The PDK used here is ASAP7 with modified .lib files: the timing, capacitance and power values were changed, while the .lef, .gds and wire RC files are unchanged. All results below are for the modified .lib, and differ from what the original PDK gives.

<file path="config.mk">
export PLATFORM = asap7
export DESIGN_NAME = word_mapper
export DESIGN_NICKNAME = d
export VERILOG_FILES = /design/src/rtl/mr_pkg.sv /design/src/rtl/word_packer.sv /design/src/rtl/word_mapper.sv
export SDC_FILE = /design/constraint.sdc
export NUM_CORES = 1
export LEC_CHECK = 0
export BUFFER_PORTS_ARGS = -buffer_cell BUFx3_ASAP7_75t_R
export CORE_UTILIZATION = 61
export CORNER = TC
export CTS_CLUSTER_SIZE = 8
export DETAILED_ROUTE_END_ITERATION = 8
export GPL_TIMING_DRIVEN = 0
export PLACE_DENSITY = 0.82
export SLEW_MARGIN = 20
export SYNTH_ARGS = -nofsm -noshare
export SYNTH_HDL_FRONTEND = slang
export SYNTH_SLANG_ARGS = --single-unit
export TC_NLDM_LIB_FILES = /design/modified/asap7sc7p5t_AO_RVT_TT_nldm_211120.lib /design/modified/asap7sc7p5t_INVBUF_RVT_TT_nldm_220122.lib /design/modified/asap7sc7p5t_OA_RVT_TT_nldm_211120.lib /design/modified/asap7sc7p5t_SIMPLE_RVT_TT_nldm_211120.lib /design/modified/asap7sc7p5t_SEQ_RVT_TT_nldm_220123.lib
</file>
<file path="constraint.sdc">
# times in ps, capacitances in fF
create_clock -name clk -period 222 [get_ports clk]
set_clock_uncertainty 15 [all_clocks]
set_input_delay 33.3 -clock clk [delete_from_list [all_inputs] [get_ports clk]]
set_output_delay 33.3 -clock clk [all_outputs]
set_load 2 [all_outputs]
</file>
<file path="src/rtl/mr_pkg.sv">
// ============================================================================
// Module      : mr_pkg
// Description : Shared MapReduce types and constants (mapper and reducer).
// Revision    : 1.0 - initial release
// ============================================================================
`default_nettype none

package mr_pkg;

    localparam int DATA_SIZE   = 32;
    localparam int WORD_LENGTH = 128;

    localparam logic [7:0] c_delim_space = 8'h20;
    localparam logic [7:0] c_delim_tab   = 8'h09;
    localparam logic [7:0] c_delim_lf    = 8'h0A;
    localparam logic [7:0] c_delim_cr    = 8'h0D;

    typedef enum logic [1:0] {
        COLLECT = 2'd0,
        EMIT    = 2'd1,
        GAP     = 2'd2
    } mapper_state_t;

    typedef logic [WORD_LENGTH-1:0] key_t;

    function automatic logic is_delim(input logic [7:0] ch);
        return (ch == c_delim_space) || (ch == c_delim_tab) ||
               (ch == c_delim_lf)    || (ch == c_delim_cr);
    endfunction

endpackage

`default_nettype wire

</file>
<file path="src/rtl/word_packer.sv">
// ============================================================================
// Module      : word_packer
// Description : Key register, length counter, truncation flag and beat mux.
// Revision    : 1.0 - initial release
// ============================================================================
`default_nettype none

module word_packer #(
    parameter int DATA_SIZE   = 32,
    parameter int WORD_LENGTH = 128
) (
    input  logic                 clk,
    input  logic                 rst,
    input  logic                 i_clear,
    input  logic                 i_append,
    input  logic [7:0]           i_char,
    input  logic [1:0]           i_beat_sel,
    output logic                 o_empty,
    output logic                 o_trunc,
    output logic [DATA_SIZE-1:0] o_beat
);

    localparam int c_max_chars = WORD_LENGTH / 8;
    localparam int c_len_w     = $clog2(c_max_chars + 1);
    localparam int c_beats     = WORD_LENGTH / DATA_SIZE;
    localparam logic [c_len_w-1:0] c_len_full = c_len_w'(c_max_chars);

    logic [WORD_LENGTH-1:0] r_key;
    logic [WORD_LENGTH-1:0] w_key_nxt;
    logic [c_len_w-1:0]     r_len;
    logic                   r_trunc;
    logic                   w_full;

    assign w_full  = (r_len == c_len_full);
    assign o_empty = (r_len == '0);
    assign o_trunc = r_trunc;

    // Characters arriving once the key is full leave it untouched.
    always_comb begin
        w_key_nxt = r_key;
        if (i_clear) begin
            w_key_nxt = '0;
        end else if (i_append) begin
            for (int k = 0; k < c_max_chars; k++) begin
                if (r_len == c_len_w'(k)) begin
                    w_key_nxt[8*k +: 8] = i_char;
                end
            end
        end
    end

    // The mux looks at the next key so a character appended in the same
    // cycle as a flush is already visible in beat 0.
    always_comb begin
        o_beat = '0;
        for (int b = 0; b < c_beats; b++) begin
            if (i_beat_sel == 2'(b)) begin
                o_beat = w_key_nxt[DATA_SIZE*b +: DATA_SIZE];
            end
        end
    end

    always_ff @(posedge clk) begin
        if (rst) begin
            r_key   <= '0;
            r_len   <= '0;
            r_trunc <= 1'b0;
        end else begin
            r_key <= w_key_nxt;
            if (i_clear) begin
                r_len <= '0;
            end else if (i_append && !w_full) begin
                r_len <= r_len + 1'b1;
            end
            if (i_append && w_full) begin
                r_trunc <= 1'b1;
            end
        end
    end

endmodule

`default_nettype wire

</file>
<file path="src/rtl/word_mapper.sv">
// ============================================================================
// Module      : word_mapper
// Description : Splits a byte stream into words, emits each as 4 key beats.
// Revision    : 1.0 - initial release
// ============================================================================
`default_nettype none

module word_mapper #(
    parameter int DATA_SIZE   = mr_pkg::DATA_SIZE,
    parameter int WORD_LENGTH = mr_pkg::WORD_LENGTH,
    parameter int GAP_CYCLES  = 2
) (
    input  logic                 clk,
    input  logic                 rst,
    input  logic [7:0]           char_in,
    input  logic                 char_valid,
    output logic                 char_ready,
    input  logic                 flush,
    output logic                 write_out,
    output logic [DATA_SIZE-1:0] pair_out,
    output logic [7:0]           word_count,
    output logic                 trunc
);

    import mr_pkg::*;

    localparam logic [3:0] c_gap_last = 4'(GAP_CYCLES - 1);

    mapper_state_t          r_state;
    mapper_state_t          w_state_nxt;
    logic [1:0]             r_beat;
    logic [1:0]             w_beat_sel;
    logic [3:0]             r_gap;
    logic [7:0]             r_word_count;
    logic                   r_write_out;
    logic [DATA_SIZE-1:0]   r_pair_out;
    logic [DATA_SIZE-1:0]   w_beat;
    logic                   w_accept;
    logic                   w_delim;
    logic                   w_append;
    logic                   w_empty;
    logic                   w_has_word;
    logic                   w_clear;

    assign char_ready = (r_state == COLLECT);
    assign w_accept   = char_valid && char_ready;
    assign w_delim    = is_delim(char_in);
    assign w_append   = w_accept && !w_delim;
    assign w_has_word = !w_empty || w_append;
    assign w_clear    = (r_state == GAP) && (r_gap == c_gap_last);

    word_packer #(
        .DATA_SIZE   (DATA_SIZE),
        .WORD_LENGTH (WORD_LENGTH)
    ) u_packer (
        .clk        (clk),
        .rst        (rst),
        .i_clear    (w_clear),
        .i_append   (w_append),
        .i_char     (char_in),
        .i_beat_sel (w_beat_sel),
        .o_empty    (w_empty),
        .o_trunc    (trunc),
        .o_beat     (w_beat)
    );

    always_comb begin
        w_state_nxt = r_state;
        w_beat_sel  = 2'd0;
        case (r_state)
            COLLECT: begin
                if (((w_accept && w_delim) || flush) && w_has_word) begin
                    w_state_nxt = EMIT;
                end
            end
            EMIT: begin
                w_beat_sel = r_beat + 2'd1;
                if (r_beat == 2'd3) begin
                    w_state_nxt = GAP;
                end
            end
            GAP: begin
                if (r_gap == c_gap_last) begin
                    w_state_nxt = COLLECT;
                end
            end
            default: w_state_nxt = COLLECT;
        endcase
    end

    always_ff @(posedge clk) begin
        if (rst) begin
            r_state      <= COLLECT;
            r_beat       <= 2'd0;
            r_gap        <= 4'd0;
            r_word_count <= 8'd0;
            r_write_out  <= 1'b0;
            r_pair_out   <= '0;
        end else begin
            r_state     <= w_state_nxt;
            r_write_out <= (w_state_nxt == EMIT);
            r_pair_out  <= (w_state_nxt == EMIT) ? w_beat : '0;
            r_beat      <= (r_state == EMIT) ? r_beat + 2'd1 : 2'd0;
            r_gap       <= (r_state == GAP) ? r_gap + 4'd1 : 4'd0;
            if ((r_state == EMIT) && (r_beat == 2'd3)) begin
                r_word_count <= r_word_count + 8'd1;
            end
        end
    end

    assign write_out  = r_write_out;
    assign pair_out   = r_pair_out;
    assign word_count = r_word_count;

endmodule

`default_nettype wire

</file>
<file path="asap7_excerpts/config.mk">
# From asap7/config.mk (excerpt)
# The design's config.mk overrides what is set with ?=.
export DONT_USE_CELLS          = *x1p*_ASAP7* *xp*_ASAP7*
export DONT_USE_CELLS          += SDF* ICG*
export IO_PLACER_H             ?= M4
export IO_PLACER_V             ?= M5
export PLACE_DENSITY ?= 0.60
export MIN_ROUTING_LAYER       ?= M2
export MIN_CLK_ROUTING_LAYER   ?= M4
export MAX_ROUTING_LAYER       ?= M7
</file>
<file path="asap7_excerpts/tech.lef">
# From asap7/lef/asap7_tech_1x_201209.lef (excerpt)
LAYER M2
  TYPE ROUTING ;
  DIRECTION HORIZONTAL ;
  WIDTH 0.018 ;
  PITCH 0.045 0.036 ;
END M2
LAYER M3
  TYPE ROUTING ;
  DIRECTION VERTICAL ;
  PITCH 0.036 ;
  WIDTH 0.018 ;
END M3
LAYER M4
  TYPE ROUTING ;
  DIRECTION HORIZONTAL ;
  PITCH 0.048 ;
  WIDTH 0.024 ;
END M4
LAYER M5
  TYPE ROUTING ;
  DIRECTION VERTICAL ;
  PITCH 0.048 ;
  WIDTH 0.024 ;
END M5
LAYER M6
  TYPE ROUTING ;
  DIRECTION HORIZONTAL ;
  PITCH 0.064 ;
  WIDTH 0.032 ;
END M6
LAYER M7
  TYPE ROUTING ;
  DIRECTION VERTICAL ;
  PITCH 0.064 ;
  WIDTH 0.032 ;
  TYPE ROUTING ;
  DIRECTION VERTICAL ;
END M7
# From asap7/lef/asap7sc7p5t_28_R_1x_220121a.lef (excerpt)
SITE asap7sc7p5t
  CLASS CORE ;
  SIZE 0.054 BY 0.270 ;
END asap7sc7p5t
</file>
<file path="asap7_excerpts/setRC.tcl">
# From asap7/setRC.tcl (excerpt)
# Resistance in kohm and capacitance in fF, per um of wire. Final timing uses extracted values instead.
set_layer_rc -layer M2 -resistance 4.62311E-02 -capacitance 1.84542E-01
set_layer_rc -layer M3 -resistance 3.63251E-02 -capacitance 1.53955E-01
set_layer_rc -layer M4 -resistance 2.03083E-02 -capacitance 1.89434E-01
set_layer_rc -layer M5 -resistance 1.93005E-02 -capacitance 1.71593E-01
set_layer_rc -layer M6 -resistance 1.18619E-02 -capacitance 1.76146E-01
set_layer_rc -layer M7 -resistance 1.25311E-02 -capacitance 1.47030E-01
set_wire_rc -signal -resistance 3.23151E-02 -capacitance 1.73323E-01
set_wire_rc -clock -resistance 5.13971E-02 -capacitance 1.44549E-01
</file>
<file path="asap7_excerpts/modified/cells.lib">
/* modified .lib: these are not the original PDK's values */
/* Excerpt of the modified library that the flow read. It holds, for a selection of cell families,
   the type with the most total area after synthesis of the first run. Some cells of the worst setup
   path after synthesis of the first run are included. Delay tables are given for some arcs of that
   path, cut to the rows and columns near its slews and loads. Where several tables fit an arc's
   edges, the slowest sets its delay; tables that set no delay on this path are left out. Further
   tables are examples, with their first few index points only. Units and nominal conditions, the
   same in each file, are given once. Other cells, attributes and tables are omitted. */
/* /design/modified/asap7sc7p5t_AO_RVT_TT_nldm_211120.lib (modified) */
library (asap7sc7p5t_AO_RVT_TT_nldm_211120) {
  delay_model : table_lookup;
  capacitive_load_unit (1,ff);
  leakage_power_unit : "1pW";
  time_unit : "1ps";
  voltage_unit : "1V";
  nom_voltage : 0.7;
  lu_table_template (delay_template_7x7_x1) {
    variable_1 : input_net_transition;
    variable_2 : total_output_net_capacitance;
  }
  cell (AO21x1_ASAP7_75t_R) {
    area : 0.08748;
    leakage_power () {
      value : 120.12;
    }
    pin (Y) {
      direction : output;
      function : "(A1 * A2) + (B)";
      timing () {
        related_pin : "A1";
        timing_sense : positive_unate;
        timing_type : combinational;
        cell_rise (delay_template_7x7_x1) {
          index_1 ("5, 10, 20");
          index_2 ("0.72, 1.44, 2.88");
          values ( \
            "8.91911, 10.6697, 13.8507", \
            "9.51175, 11.2615, 14.4396", \
            "10.6004, 12.352, 15.5365" \
          );
        }
      }
    }
    pin (A1) {
      direction : input;
      capacitance : 0.461501;
    }
    pin (A2) {
      direction : input;
      capacitance : 0.473117;
    }
    pin (B) {
      direction : input;
      capacitance : 0.473712;
    }
  }
}
/* /design/modified/asap7sc7p5t_INVBUF_RVT_TT_nldm_220122.lib (modified) */
library (asap7sc7p5t_INVBUF_RVT_TT_nldm_211120) {
  lu_table_template (delay_template_7x7_x1) {
    variable_1 : input_net_transition;
    variable_2 : total_output_net_capacitance;
  }
  cell (BUFx2_ASAP7_75t_R) {
    area : 0.0729;
    leakage_power () {
      value : 195.089;
    }
    pin (Y) {
      direction : output;
      function : "A";
    }
    pin (A) {
      direction : input;
      capacitance : 0.502222;
    }
  }
  cell (BUFx6f_ASAP7_75t_R) {
    area : 0.1458;
    pin (Y) {
      direction : output;
      function : "A";
      timing () {
        related_pin : "A";
        timing_sense : positive_unate;
        timing_type : combinational;
        cell_fall (delay_template_7x7_x1) {
          index_1 ("5, 10, 20");
          index_2 ("2.88, 5.76, 11.52");
          values ( \
            "13.4774, 15.3887, 18.5845", \
            "15.0329, 16.9458, 20.1481", \
            "18.0713, 19.9571, 23.1597" \
          );
        }
      }
    }
    pin (A) {
      direction : input;
      capacitance : 1.1307;
    }
  }
  cell (INVx1_ASAP7_75t_R) {
    area : 0.04374;
    leakage_power () {
      value : 77.2498;
    }
    pin (Y) {
      direction : output;
      function : "!A";
      timing () {
        related_pin : "A";
        timing_sense : negative_unate;
        timing_type : combinational;
        cell_rise (delay_template_7x7_x1) {
          index_1 ("5, 10");
          index_2 ("0.72, 1.44");
          values ( \
            "3.59172, 5.11745", \
            "4.52367, 6.04027" \
          );
        }
      }
    }
    pin (A) {
      direction : input;
      capacitance : 0.675722;
    }
  }
}
/* /design/modified/asap7sc7p5t_OA_RVT_TT_nldm_211120.lib (modified) */
library (asap7sc7p5t_OA_RVT_TT_nldm_211120) {
  lu_table_template (delay_template_7x7_x1) {
    variable_1 : input_net_transition;
    variable_2 : total_output_net_capacitance;
  }
  power_lut_template (power_template_7x7_x1) {
    variable_1 : input_transition_time;
    variable_2 : total_output_net_capacitance;
  }
  cell (OA211x2_ASAP7_75t_R) {
    area : 0.11664;
    leakage_power () {
      value : 242.422;
    }
    pin (Y) {
      direction : output;
      function : "(A1 * B * C) + (A2 * B * C)";
      timing () {
        related_pin : "B";
        timing_sense : positive_unate;
        timing_type : combinational;
        when : "(A1 * !A2 * C)";
        cell_rise (delay_template_7x7_x1) {
          index_1 ("5, 10");
          index_2 ("1.44, 2.88");
          values ( \
            "13.4409, 15.514", \
            "14.0798, 16.1508" \
          );
        }
      }
      internal_power () {
        related_pin : "C";
        when : "(!A1 * A2 * B)";
        rise_power (power_template_7x7_x1) {
          index_1 ("5, 10, 20");
          index_2 ("1.44, 2.88");
          values ( \
            "0.145961, 0.150755", \
            "0.144432, 0.149334", \
            "0.143343, 0.14787" \
          );
        }
      }
    }
    pin (A1) {
      direction : input;
      capacitance : 0.492973;
    }
    pin (A2) {
      direction : input;
      capacitance : 0.522077;
    }
    pin (B) {
      direction : input;
      capacitance : 0.39775;
    }
    pin (C) {
      direction : input;
      capacitance : 0.408499;
    }
  }
}
/* /design/modified/asap7sc7p5t_SIMPLE_RVT_TT_nldm_211120.lib (modified) */
library (asap7sc7p5t_SIMPLE_RVT_TT_nldm_211120) {
  lu_table_template (delay_template_7x7_x1) {
    variable_1 : input_net_transition;
    variable_2 : total_output_net_capacitance;
  }
  power_lut_template (power_template_7x7_x1) {
    variable_1 : input_transition_time;
    variable_2 : total_output_net_capacitance;
  }
  cell (AND2x2_ASAP7_75t_R) {
    area : 0.08748;
    leakage_power () {
      value : 232.168;
    }
    pin (Y) {
      direction : output;
      function : "(A * B)";
    }
    pin (A) {
      direction : input;
      capacitance : 0.410827;
    }
    pin (B) {
      direction : input;
      capacitance : 0.447374;
    }
  }
  cell (AND2x4_ASAP7_75t_R) {
    area : 0.1458;
    pin (Y) {
      direction : output;
      function : "(A * B)";
      timing () {
        related_pin : "B";
        timing_sense : positive_unate;
        timing_type : combinational;
        cell_rise (delay_template_7x7_x1) {
          index_1 ("10, 20");
          index_2 ("2.88, 5.76");
          values ( \
            "13.9234, 16.3938", \
            "16.1302, 18.5943" \
          );
        }
      }
    }
    pin (A) {
      direction : input;
      capacitance : 0.869397;
    }
    pin (B) {
      direction : input;
      capacitance : 0.838454;
    }
  }
  cell (NAND2x1_ASAP7_75t_R) {
    area : 0.08748;
    leakage_power () {
      value : 86.6737;
    }
    pin (Y) {
      direction : output;
      function : "(!A) + (!B)";
      internal_power () {
        related_pin : "B";
        rise_power (power_template_7x7_x1) {
          index_1 ("5, 10, 20");
          index_2 ("0.72, 1.44");
          values ( \
            "0.100825, 0.104836", \
            "0.0968588, 0.100001", \
            "0.0929349, 0.0953259" \
          );
        }
      }
    }
    pin (A) {
      direction : input;
      capacitance : 0.831754;
    }
    pin (B) {
      direction : input;
      capacitance : 0.831878;
    }
  }
  cell (NAND2x2_ASAP7_75t_R) {
    area : 0.1458;
    pin (Y) {
      direction : output;
      function : "(!A) + (!B)";
      timing () {
        related_pin : "B";
        timing_sense : negative_unate;
        timing_type : combinational;
        cell_fall (delay_template_7x7_x1) {
          index_1 ("10, 20, 40");
          index_2 ("1.44, 2.88, 5.76");
          values ( \
            "6.29291, 7.95659, 11.1584", \
            "7.87869, 10.0887, 13.5897", \
            "9.91177, 12.9704, 17.7369" \
          );
        }
      }
    }
    pin (A) {
      direction : input;
      capacitance : 1.61452;
    }
    pin (B) {
      direction : input;
      capacitance : 1.7132;
    }
  }
  cell (NOR2x1_ASAP7_75t_R) {
    area : 0.08748;
    leakage_power () {
      value : 112.426;
    }
    pin (Y) {
      direction : output;
      function : "(!A * !B)";
      timing () {
        related_pin : "A";
        timing_sense : negative_unate;
        timing_type : combinational;
        cell_rise (delay_template_7x7_x1) {
          index_1 ("5, 10");
          index_2 ("0.72, 1.44, 2.88");
          values ( \
            "4.65307, 6.05968, 8.83073", \
            "5.40691, 6.82462, 9.61008" \
          );
        }
      }
    }
    pin (A) {
      direction : input;
      capacitance : 0.951292;
    }
    pin (B) {
      direction : input;
      capacitance : 0.966321;
    }
  }
  cell (OR3x1_ASAP7_75t_R) {
    area : 0.08748;
    leakage_power () {
      value : 141.265;
    }
    pin (Y) {
      direction : output;
      function : "(A) + (B) + (C)";
      timing () {
        related_pin : "C";
        timing_sense : positive_unate;
        timing_type : combinational;
        cell_fall (delay_template_7x7_x1) {
          index_1 ("5, 10");
          index_2 ("0.72, 1.44, 2.88");
          values ( \
            "17.056, 19.2368, 22.8612", \
            "17.7351, 19.9292, 23.5588" \
          );
        }
      }
    }
    pin (A) {
      direction : input;
      capacitance : 0.550103;
    }
    pin (B) {
      direction : input;
      capacitance : 0.514348;
    }
    pin (C) {
      direction : input;
      capacitance : 0.514614;
    }
  }
  cell (XNOR2x2_ASAP7_75t_R) {
    area : 0.16038;
    leakage_power () {
      value : 243.633;
    }
    pin (Y) {
      direction : output;
      function : "(A * B) + (!A * !B)";
      timing () {
        related_pin : "A";
        timing_sense : positive_unate;
        timing_type : combinational;
        when : "B";
        cell_rise (delay_template_7x7_x1) {
          index_1 ("5, 10, 20");
          index_2 ("1.44, 2.88");
          values ( \
            "17.4284, 20.3697", \
            "18.3473, 21.2882", \
            "20.1366, 23.0677" \
          );
        }
      }
    }
    pin (A) {
      direction : input;
      capacitance : 0.729491;
    }
    pin (B) {
      direction : input;
      capacitance : 0.705261;
    }
  }
}
/* /design/modified/asap7sc7p5t_SEQ_RVT_TT_nldm_220123.lib (modified) */
library (asap7sc7p5t_SEQ_RVT_TT_nldm_220123) {
  lu_table_template (delay_template_7x7) {
    variable_1 : input_net_transition;
    variable_2 : total_output_net_capacitance;
  }
  power_lut_template (passive_power_template_7x1) {
    variable_1 : input_transition_time;
  }
  cell (DFFHQNx1_ASAP7_75t_R) {
    area : 0.2916;
    leakage_power () {
      value : 356.092;
    }
    pin (QN) {
      direction : output;
      function : "IQN";
      timing () {
        related_pin : "CLK";
        timing_sense : non_unate;
        timing_type : rising_edge;
        cell_rise (delay_template_7x7) {
          index_1 ("5, 10, 20");
          index_2 ("0.72, 1.44, 2.88");
          values ( \
            "31.8822, 35.1958, 40.5925", \
            "33.0557, 36.373, 41.7709", \
            "35.2713, 38.5896, 43.9869" \
          );
        }
      }
    }
    pin (CLK) {
      direction : input;
      capacitance : 0.394031;
      internal_power () {
        when : "(!D * !QN)";
        fall_power (passive_power_template_7x1) {
          index_1 ("5, 10, 20");
          values ( \
            "0.550884, 0.547589, 0.541926" \
          );
        }
      }
    }
    pin (D) {
      direction : input;
      capacitance : 0.463822;
    }
    ff (IQN,IQNN) {
      clocked_on : "CLK";
      next_state : "!D";
    }
  }
}
</file>
Results with the modified .lib:
**Word level (Yosys, flattened, before mapping)**

Index checks and enable logic that the tools add are counted.
W data, S select, Z words.

- Bits in registers: 183
- Output and inout bits: 43
- Word-level logic and storage cells: 92
- Input bits: 12

- Reduce and logical (&&, ||, !) cells: 22
- Muxes and demuxes: 27
- Add/subtract/negate cells: 4
- Bitwise operators: 2
- Equal/unequal tests: 28

Operators by type and width:

| cell | count |
|---|---|
| $mux W128 | 2 |
| $mux W32 | 4 |
| $mux W8 | 16 |
| $eq A5 B4 Y1 const B | 8 |
| $eq A8 B4 Y1 const B | 3 |
| $eq A5 B3 Y1 const B | 4 |
| $eq A5 B2 Y1 const B | 2 |
| $add A8 B1 Y8 const B | 1 |
| $eq A2 B2 Y1 const B | 4 |
| $eq A8 B6 Y1 const B | 1 |
| $logic_and A1 B1 Y1 | 8 |
| $mux W2 | 4 |
| $eq A2 B1 Y1 const B | 3 |
| $pmux W2 S3 | 1 |
| $reduce_or A2 Y1 | 3 |
| $add A5 B1 Y5 const B | 1 |
| $eq A5 B1 Y1 const B | 1 |
| $eq A5 B5 Y1 const B | 1 |
| $logic_not A5 Y1 | 1 |
| $logic_or A1 B1 Y1 | 5 |
| $add A4 B1 Y4 const B | 1 |
| $eq A4 B1 Y1 const B | 1 |
| $logic_not A2 Y1 | 2 |
| $logic_not A1 Y1 | 3 |
| other kinds (2) | 3 |

**Longest topological paths before layout**

Gate-level depths: netlist of the first run.

- Depth in word-level cells: 13
- Gate-level depth with buffers: 9
- Mapped depth without buffers: 6

**Hierarchy**

From an unflattened synthesis of the first run, not the netlist that was laid out.

- Cell total of the unflattened synthesis: 1031
- Area, all modules: 138.641 sq um

By module, submodules not included:

| module | cells an instance | area an instance (sq um) | instances |
|---|---|---|---|
| word_packer | 840 | 111.085 | 1 |
| word_mapper | 191 | 27.556 | 1 |

**Worst setup path before layout of the first run**

No wires, ideal clock.

- Kind: reg-to-reg
- From: register r_state[0]
- To: register u_packer.r_key[126]
- Arrival time: 169.1 ps
- Path slack: 30.2 ps
- Setup time: 7.7 ps
- Buffers on the path: 3
- Data required time: 199.3 ps
- Cell stages (with the launch flop): 10
- Path through: DFFHQNx1 -> BUFx6f -> AND2x4 -> NAND2x2 -> OR4x1 -> OR3x1 -> BUFx6f -> BUFx12f -> NAND2x1 -> OA211x2

- Cells in the longest elaborated chain, start to end: 5

RTL lines:

| item | RTL line | RTL |
|---|---|---|
| from (decl) | word_mapper.sv:29 | `mapper_state_t r_state;` |
| from (signal assigned) | word_mapper.sv:100 | `r_state <= w_state_nxt;` |
| $logic_not A2 Y1 | word_mapper.sv:45 | `assign char_ready = (r_state == COLLECT);` |
| via char_ready | word_mapper.sv:17 | `output logic char_ready,` |
| $logic_and A1 B1 Y1 | word_mapper.sv:46 | `assign w_accept = char_valid && char_ready;` |
| $logic_and A1 B1 Y1 | word_mapper.sv:48 | `assign w_append = w_accept && !w_delim;` |
| $mux W128 | word_packer.sv:43 | `end else if (i_append) begin` |
| $mux W128 | word_packer.sv:41 | `if (i_clear) begin` |
| to (signal assigned) | word_packer.sv:69 | `r_key <= w_key_nxt;` |
| to (decl) | word_packer.sv:28 | `logic [WORD_LENGTH-1:0] r_key;` |

The timed path passes the listed nets, and every way through them passes these cells.
A chain may end at the register's enable or synchronous reset.

**Final worst setup path of the first run**

- From: register u_packer.r_len[0]
- To: register r_pair_out[28], in the netlist pair_out[28]

- Cells in the longest elaborated chain, start to end: 9

RTL lines:

| item | RTL line | RTL |
|---|---|---|
| from (decl) | word_packer.sv:30 | `logic [c_len_w-1:0] r_len;` |
| from (signal assigned) | word_packer.sv:73 | `r_len <= r_len + 1'b1;` |
| $logic_not A5 Y1 | word_packer.sv:35 | `assign o_empty = (r_len == '0);` |
| $logic_not A1 Y1 | word_mapper.sv:49 | `assign w_has_word = !w_empty \|\| w_append;` |
| $logic_or A1 B1 Y1 | word_mapper.sv:49 |  |
| $logic_and A1 B1 Y1 | word_mapper.sv:72 | `if (((w_accept && w_delim) \|\| flush) && w_has_word) begin` |
| $mux W2 | word_mapper.sv:72 |  |
| $pmux W2 S3 | word_mapper.sv:70 | `case (r_state)` |
| $eq A2 B1 Y1 | word_mapper.sv:102 | `r_pair_out <= (w_state_nxt == EMIT) ? w_beat : '0;` |
| $not A1 Y1 (no line) | -- |  |
| $reduce_or A2 Y1 (no line) | -- |  |
| to (signal assigned) | word_mapper.sv:102 |  |
| to (decl) | word_mapper.sv:36 | `logic [DATA_SIZE-1:0] r_pair_out;` |

Several ways; a longest one is shown, not always the timed one.

**The excerpt's cells in the synthesized netlist of the first run**

Cells by type:

| cell type | count | area of all instances (sq um) |
|---|---|---|
| DFFHQNx1 | 182 | 53.071 |
| OA211x2 | 154 | 17.963 |
| NAND2x1 | 82 | 7.173 |
| AO21x1 | 65 | 5.686 |
| INVx1 | 107 | 4.680 |
| BUFx2 | 53 | 3.864 |
| AND2x2 | 20 | 1.750 |
| BUFx6f | 12 | 1.750 |
| NOR2x1 | 13 | 1.137 |
| OR3x1 | 13 | 1.137 |
| NAND2x2 | 5 | 0.729 |
| XNOR2x2 | 3 | 0.481 |
| AND2x4 | 2 | 0.292 |
| other types (25) | 177 | 22.861 |
| total | 888 | 122.574 |

**Cell delays on the worst setup path before layout of the first run**

No wires, ideal clock.

- Kind: reg-to-reg
- Launch clock arrival: 0.0 ps

Arc by arc:

| cell type | timing arc | edge in and out | slew at the input (ps) | load capacitance (fF) | cell delay (ps) | output arrival (ps) |
|---|---|---|---|---|---|---|
| DFFHQNx1 | CLK to QN | rise to rise | 0.0 | 1.13 | 32.6 | 32.6 |
| BUFx6f | A to Y | rise to rise | 14.8 | 6.35 | 17.7 | 50.3 |
| AND2x4 | B to Y | rise to rise | 11.6 | 4.39 | 15.6 | 65.9 |
| NAND2x2 | B to Y | rise to fall | 10.4 | 3.02 | 8.2 | 74.1 |
| OR4x1 | C to Y | fall to fall | 10.2 | 1.03 | 23.7 | 97.8 |
| OR3x1 | C to Y | fall to fall | 9.9 | 1.13 | 19.0 | 116.8 |
| BUFx6f | A to Y | fall to fall | 9.0 | 8.02 | 17.9 | 134.6 |
| BUFx12f | A to Y | fall to fall | 11.7 | 5.68 | 15.9 | 150.5 |
| NAND2x1 | B to Y | fall to rise | 7.2 | 0.40 | 6.0 | 156.5 |
| OA211x2 | B to Y | rise to rise | 9.9 | 0.46 | 12.7 | 169.1 |

- Arrival time: 169.1 ps
- Data required time: 199.3 ps
- Path slack: 30.2 ps

Results with the modified .lib:
==> impl_metrics.tcl, run 1 <==
set metrics [dict create \
    synth-seq-cells 182 \
    area_delta_synth_final_pct 11.4 \
    drive_above_1_share 0.439 \
    critPathArrivalTime_ps 267 \
    fp.dieArea_um2 262 \
    period_minus_slack_ps 220 \
    power_density_nw_per_um2 13300 \
    path_clk_slew_ps 13 \
    core_um2 199 \
    htree_levels 4 \
    fin_nets 987 \
    initialDrtViolationCount 299 \
    clk_latency_ps 73 \
    switching_share 0.249 \
    grt_pass1_vias 7513 \
    fillers 964 \
    post-route-drc-count 0 \
    dr.pass1.iters 4 \
    final.setup.tns_ps 0 \
    avgRoutedWirePerCell_um 2.43 \
    grt_util_m2 0.301 \
    worst_pin_slew_ps 62.0 \
    grt_busiest_layer "M2" \
    num_vias 8702 \
    place_congestion 0.595 \
    drv_slew 0 \
    status "completed" \
    yosys.cell_types.count 38 \
    placedCellCount 1046 \
    utilization 0.687 \
    ys_top_cells_by_count "DFFHQNx1, OA211x2, INVx1" \
    irDropWorstVdd_mv 5.17 \
    p_sw_mw 0.451 \
    synth_warnings 1 \
    placed_area_um2 130 \
    seqPwrFrac 0.539 \
    overflow 0 \
    port_buffers 54 \
    use_m3 0.243 \
    ios 55 \
    synth-compound-area-share 0.309 \
    synth_most_common_cell "DFFHQNx1" \
    grt_pass1_wl_um 4040 \
    rsz0062_at_grt "yes" \
    cts_buffers 17 \
    max_cap_viol_count 0 \
    cts_buffer_depth 2 \
    synth-xor-area-share 0.00940 \
    postCtsSetupRepairBufs 0 \
    stdcell_area_um2 137 \
    crit_type "flip-flop to flip-flop" \
    cts_sinks 182 \
    netlist_top_cells_area "DFFHQNx1, OA211x2, NAND2x1, AO21x1, INVx1" \
    power_leakage_nw 202 \
    die_h_um 16.2 \
    hold_class "primary input to flip-flop" \
    syn_nets 900 \
    intPower_mw 1.36 \
    crit_fanout 10 \
    via_per_inst 7.98 \
    wl_m4_um 375 \
    yosys.area_share.adder 0 \
    slew_headroom 0.806 \
    setup_viol 0 \
    cp-end-kind "flip-flop" \
    insertedDiodeCount 0 \
    layout.cells.non_filler 1091 \
    min_period_over_period 0.993 \
    start_kind "flip-flop" \
    clkPwrFrac 0.353 \
    hold_viol_final 0 \
    yosysTopAreaCell "DFFHQNx1" \
    cts_tree "built" \
    synth-simple-area-share 0.139 \
    reg2reg_slack_ps 2 \
    initial_core_util 0.617 \
    yosysSeqAreaShare 0.433 \
    die_width_um 16.2 \
    grt_max_degree 17 \
    cp.required_ps 268 \
    netlist_instances 888 \
    routed-wl-m3_um 1270 \
    rows 52 \
    synth_comb_area_leader "compound AO/OA/AOI/OAI gates" \
    yosys_most_used_dff "DFFHQNx1" \
    max_freq_ghz 4.54 \
    m2_length_um 959 \
    syn_area_per_cell_um2 0.138 \
    wl_um 2660 \
    synth_top_area_frac 0.433 \
    ant_nets 0 \
    pwr-share-comb 0.108 \
    root_buffer "BUFx4" \
    synth_area_um2 123 \
    grtUsageTotal 0.123 \
    dp_hpwl_um 1810 \
    grt_use_m4 0.0339 \
    ys_async_sr_fraction 0 \
]
-- placed cells by master (no fill, tap or decap), types with 17 or more instances in the layout --
cell / synthesis / layout
AND2x2: 20 / 20
AO21x1: 65 / 65
AOI21x1: 17 / 17
BUFx2: 53 / 67
BUFx3: 20 / 76
DFFHQNx1: 182 / 182
INVx1: 107 / 107
NAND2x1: 82 / 82
OA211x2: 154 / 154
OA21x2: 29 / 29
OAI22x1: 32 / 32
-- state kept, by name, indices dropped and copies added, names as in the netlist --
register	flops
u_packer.o_trunc	1
u_packer.r_key	128
word_count	8
r_gap	4
r_beat	2
r_state	2
u_packer.r_len	5
pair_out	32
-- power groups by stage --
stage	Clock [mW]	Combinational, mW	Sequential, mW
floorplan	0	0.143	1.00
global route	0.667	0.204	0.977
global placement	0	0.188	1.00
CTS	0.637	0.192	0.979
detailed placement	0	0.189	1.00
finish	0.640	0.196	0.977
-- per-layer routing --
metal / up-vias / part of all wire
M7: - / 0
M6: 0 / 0.0019
M5: 6 / 0.016
M4: 65 / 0.14
M3: 715 / 0.48
M2: 4655 / 0.36
M1: 3261 / -
-- cell type report --
cell class | instances | area, um^2 | area share
multi-input cells | 507 | 56.1 | 0.411
inverters | 108 | 4.74 | 0.0347
clock inverters | 9 | 0.598 | 0.00438
plain buffers | 91 | 8.68 | 0.0635
flip-flops and latches | 182 | 53.1 | 0.389
well taps | 104 | 3.03 | 0.0222
clock buffers | 22 | 4.56 | 0.0334
repair buffers | 68 | 5.74 | 0.0421
-- metrics by stage --
step	worst slack [ps]	power [mW]	hold WS [ps]
5_1_grt	-1.56	1.85	4.12
3_3_place_gp	-5.69	1.19	23.7
3_5_place_dp	-9.36	1.19	25.1
4_1_cts	1.53	1.81	0.286
2_1_floorplan	30.2	1.15	13.6
6_report	1.52	1.81	5.57
-- repair_timing --
| action | in CTS | in global routing |
|---|---|---|
| resized for setup | 0 | 2 |
| hold buffers | 11 | 3 |
| hold endpoints to repair | 64 | 16 |
| setup endpoints to repair | 0 | 20 |
-- cells by family (layout without fill, tap and decap cells) --
kind of cell    count (synthesis)  in the layout
xor+xnor                        7              7
simple gates                  180            180
flops                         182            182
compound gates                320            320
buf+inv                       199            298
-- critical path: stages, from the launching register on --
cell and delay [ps]:
DFFHQNx1 33, BUFx3 22, AND2x2 18, AND2x2 14
OA211x2 17, AO211x2 12, AOI221x1 26, BUFx3 33
OA31x2 15
-- final timing paths --
kind | start | endpoint | depth (start not counted)
setup / recovery | u_packer.r_len[0] | pair_out[28] | 8
hold / removal | flush | pair_out[1] | 5
setup reg to reg | u_packer.r_len[0] | pair_out[28] | 8
hold reg to reg | u_packer.o_trunc | u_packer.o_trunc | 2
Power figures use the tool's default switching activity.
==> run 2, diff against run 1 <==
--- a/config.mk
+++ b/config.mk
@@ -14,2 +14,3 @@
 export PLACE_DENSITY = 0.82
+export RECOVER_POWER = 50
 export SLEW_MARGIN = 20
==> constraint.sdc (replaced) <==
# times in ps, capacitances in fF
create_clock -name clk -period 222 [get_ports clk]
set_clock_uncertainty 15 [all_clocks]
set_input_delay 22.2 -clock clk [delete_from_list [all_inputs] [get_ports clk]]
set_output_delay 22.2 -clock clk [all_outputs]
set_load 5 [all_outputs]
Results with the modified .lib:
==> run 2 against run 1 <==
Net effect:
- die area unchanged
- sequential power barely moved
- hold slack worse by 3.8 ps
- global-route usage is 0.053 points higher
- critical endpoint unchanged
- critical path depth unchanged
- routed wire length up 0.49%
- design area down 0.14%
- first-iteration DRC count rose by 8.4%
==> impl_metrics.tcl, run 2 (synthesis gave the netlist of run 1 again) <==
set metrics [dict create \
    avgRoutedWirePerCell_um 2.43 \
    htree_levels 4 \
    cp.required_ps 268 \
    via_per_inst 7.86 \
    period_minus_slack_ps 219 \
    drv_slew 0 \
    cpPeakStageDelay_ps 33 \
    path_clk_slew_ps 13 \
    path_cells "BUFx3, AND2x2, AND2x2, OA211x2, AO211x2, AOI221x1, BUFx3, OA31x2" \
    cts_buffer_depth 2 \
    grt_pass1_vias 7563 \
    status "completed" \
    utilization 0.686 \
    max_freq_ghz 4.57 \
    wl_um 2670 \
    drive_above_1_share 0.443 \
    dp_hpwl_um 1810 \
    core_um2 199 \
    layout.cells.non_filler 1098 \
    m2_length_um 950 \
    cts_buffers 17 \
    num_vias 8630 \
    ios 55 \
    multi_input_area_um2 56.1 \
    grt_max_degree 17 \
    post-route-drc-count 0 \
    fin_nets 994 \
    fp.dieArea_um2 262 \
    hold_class "primary input to flip-flop" \
    routed-wl-m3_um 1280 \
    area_delta_synth_final_pct 11.2 \
    power_density_nw_per_um2 13400 \
    root_buffer "BUFx4" \
    port_buffers 54 \
    cts_tree "built" \
    die_h_um 16.2 \
    dr.pass1.iters 4 \
    placedCellCount 1046 \
    start_kind "flip-flop" \
    slew_headroom 0.806 \
    critPathArrivalTime_ps 265 \
    die_width_um 16.2 \
    irDropWorstVdd_mv 5.20 \
    wl_m4_um 388 \
    mostFrequentLayoutCell "DFFHQNx1" \
    grt_pass1_wl_um 4060 \
    initial_core_util 0.617 \
    initialDrtViolationCount 324 \
    ant_nets 0 \
    largest-register "u_packer.r_key" \
    power_leakage_nw 198 \
    largest_reg_flops 128 \
    clk_latency_ps 72 \
    crit_path_top_delay_cell "DFFHQNx1" \
    cts_sinks 182 \
    max_cap_viol_count 0 \
    hold_viol_final 0 \
    fillers 980 \
    overflow 0 \
    maxUsedRoutingLayer "M6" \
    seq_area_um2 53.1 \
    postCtsSetupRepairBufs 0 \
    crit_fanout 10 \
    setup_viol 0 \
    min_period_over_period 0.987 \
    layout_common_cells "DFFHQNx1, OA211x2, BUFx2" \
    rsz0062_at_grt "yes" \
    cp-end-kind "flip-flop" \
    rows 52 \
    grtUsageTotal 0.124 \
    insertedDiodeCount 0 \
    worst_pin_slew_ps 62.0 \
    crit_type "flip-flop to flip-flop" \
    place_congestion 0.595 \
]
[run 2: what timing repair did]
action,4_1_cts,5_1_grt
hold buffers,17,4
endpoints found under the setup margin,0,20
gates resized for setup,0,2
hold endpoints to repair,154,8
[run 2: worst max-delay path: cells and delay by family (launching register included)]
family	cells	cell delay, ps
AND/OR/NAND/NOR	2	32
flip-flops	1	33
AO/OA/AOI/OAI	4	69
buffers and inverters	2	55
[run 2: metal layers]
metal / global-route usage / up-vias
M7: 0 / -
M6: 0 / 0
M5: 0.0230 / 5
M4: 0.0341 / 59
M3: 0.245 / 664
M2: 0.302 / 4626
M1: - / 3276
[run 2: final cells by class]
type | count | share of cell area
flip-flops and latches | 182 | 0.389
well taps | 104 | 0.0222
multi-input cells | 507 | 0.412
repair buffers | 75 | 0.0414
clock inverters | 9 | 0.00438
plain buffers | 91 | 0.0630
clock buffers | 22 | 0.0335
inverters | 108 | 0.0348
[run 2: path summary, 6_finish.rpt]
| check | start | endpoint | slack, ps | cells after the start |
|---|---|---|---|---|
| worst max register to register | u_packer.r_len[0] | pair_out[28] | 3 | 8 |
| worst min-delay path | char_in[5] | u_packer.r_key[93] | 2 | 4 |
| worst min register to register | u_packer.o_trunc | u_packer.o_trunc | 25 | 2 |
| worst max-delay path | u_packer.r_len[0] | pair_out[28] | 3 | 8 |
[run 2: stage by stage]
step | total power, mW | hold WS (ps) | setup TNS (ps) | setup slack, ps | instance area (um^2)
floorplan | 1.16 | 2.52 | 0 | 26.7 | 123
global placement | 1.20 | 19.3 | 0 | 5.41 | 130
detailed placement | 1.20 | 19.7 | 0 | 1.74 | 130
CTS | 1.82 | 0.00740 | 0 | 1.53 | 137
global route | 1.86 | 0.0411 | -10.7 | -1.67 | 136
finish | 1.82 | 1.81 | 0 | 2.99 | 136
[run 2: report_power, final]
group          switching, mW  leakage (nW)  total [mW]  internal, mW
Sequential           0.00692          61.9       0.977         0.970
Clock                  0.322          10.7       0.642         0.319
Combinational          0.133           125       0.205        0.0721
==> run 3, diff against run 2 <==
- RECOVER_POWER: 50 -> 25
Results with the modified .lib:
==> run 3 against run 2 <==
Net effect:
- sequential power about the same
- highest routed layer unchanged
- first-iteration DRC count is 12% lower
- utilization increased by 0.20 points
- largest cell class unchanged
- global-route usage stayed put
- worst setup slack gained 0.61 ps
- cell count stayed put
- total power about the same
- design area up 0.29%
- critical path type unchanged
- critical path depth stayed put
- maximum frequency up 0.28%
- critical endpoint unchanged
- register-to-register slack about the same
- clock power about the same
==> impl_metrics.tcl, run 3 (synthesis gave the netlist of run 1 again) <==
set metrics [dict create \
    status "completed" \
    max_freq_ghz 4.58 \
    ios 55 \
    largest-register "u_packer.r_key" \
    ant_nets 0 \
    grt_max_degree 17 \
    setup_viol 0 \
    start_kind "flip-flop" \
    cts_buffers 17 \
    clk_latency_ps 72 \
    hold_class "primary input to flip-flop" \
    area_delta_synth_final_pct 11.6 \
    period_minus_slack_ps 218 \
    final.setup.tns_ps 0 \
    cts_sinks 182 \
    dr.pass1.iters 4 \
    fp.dieArea_um2 262 \
    slew_headroom 0.810 \
    core_um2 199 \
    wl_um 2680 \
    avgRoutedWirePerCell_um 2.44 \
    crit_path_top_delay_cell "DFFHQNx1" \
    grt_pass1_wl_um 4060 \
    die_h_um 16.2 \
    overflow 0 \
    placed_area_um2 130 \
    rsz0062_at_grt "yes" \
    path_clk_slew_ps 13 \
    placedCellCount 1046 \
    initialDrtViolationCount 284 \
    max_cap_viol_count 0 \
    path_cells "BUFx3, AND2x2, AND2x2, OA211x2, AO211x2, AOI221x1, BUFx3, OA31x2" \
    power_density_nw_per_um2 13300 \
    rows 52 \
    layout_common_cells "DFFHQNx1, OA211x2, INVx1" \
    drive_above_1_share 0.443 \
    cp-end-kind "flip-flop" \
    irDropWorstVdd_mv 5.20 \
    hold_viol_final 0 \
    die_width_um 16.2 \
    stdcell_area_um2 137 \
    num_vias 8611 \
    place_congestion 0.595 \
    port_buffers 54 \
    layout.cells.non_filler 1098 \
    grtUsageTotal 0.124 \
    critPathArrivalTime_ps 264 \
    place_ws_ps 1.74 \
    mostFrequentLayoutCell "DFFHQNx1" \
    crit_type "flip-flop to flip-flop" \
    grt_pass1_vias 7563 \
    cp.required_ps 268 \
    crit_buf_inv 2 \
    crit_fanout 10 \
    htree_levels 4 \
    cpPeakStageDelay_ps 33 \
    root_buffer "BUFx4" \
    worst_pin_slew_ps 60.7 \
    insertedDiodeCount 0 \
    path_delay_family "compound AO/OA/AOI/OAI gates" \
    initial_core_util 0.617 \
    timing.final.ws_setup_ps 3.60 \
    largest_reg_flops 128 \
    dp_hpwl_um 1810 \
    fin_nets 994 \
    post-route-drc-count 0 \
    min_period_over_period 0.984 \
    drv_slew 0 \
    via_per_inst 7.84 \
    cts_tree "built" \
    power_leakage_nw 201 \
    cts_buffer_depth 2 \
]
run 3: cell count changes in the layout (fill, tap and decap cells not counted):
cell / change
BUFx2: -23
BUFx3: +22
BUFx6f: +1
run 3: layout make-up:
type                    instances  area (um^2)
fillers                       964         61.9
clock inverters                 9        0.598
multi-input cells             507         56.1
repair buffers                 75         5.95
inverters                     108         4.74
flip-flops and latches        182         53.1
plain buffers                  91         8.68
well taps                     104         3.03
clock buffers                  22         4.56
run 3: worst reg2reg max path, delay by kind of cell, from the launching register on:
kind            cells  stage delay [ps]
compound gates      4               71
buf+inv             2               56
simple gates        2               33
flops               1               33
run 3: metrics by stage:
stage	hold WS, ps	power, mW	util
floorplan	2.52	1.16	-
global placement	19.3	1.20	0.656
detailed placement	19.7	1.20	0.656
CTS	0.00740	1.82	0.688
global route	0.0411	1.86	0.688
finish	2.55	1.82	0.688
run 3: repair_timing:
action | in CTS | in global routing
hold buffers | 17 | 4
setup endpoints to repair | 0 | 20
resized for setup | 0 | 2
setup buffers | 0 | 0
endpoints found under the hold margin | 154 | 8
run 3: per-layer routing:
metal	vias to the layer above	routed length, um	track usage
M4	57	372	0.0341
M7	-	0	0
M5	4	51	0.0230
M1	3275	-	-
M2	4638	969	0.302
M3	637	1280	0.245
M6	0	1	0
run 3: power by group:
| part | internal [mW] | total (mW) | switching [mW] |
|---|---|---|---|
| Combinational | 0.0725 | 0.206 | 0.133 |
| Sequential | 0.970 | 0.977 | 0.00693 |
| Clock | 0.319 | 0.641 | 0.322 |
run 3: final timing paths:
kind	startpoint	to	slack, ps	depth (start not counted)
worst max-delay path	u_packer.r_len[0]	pair_out[28]	4	8
worst min-delay path	char_in[5]	u_packer.r_key[93]	3	4
worst max register to register	u_packer.r_len[0]	pair_out[28]	4	8
worst min register to register	u_packer.o_trunc	u_packer.o_trunc	25	2
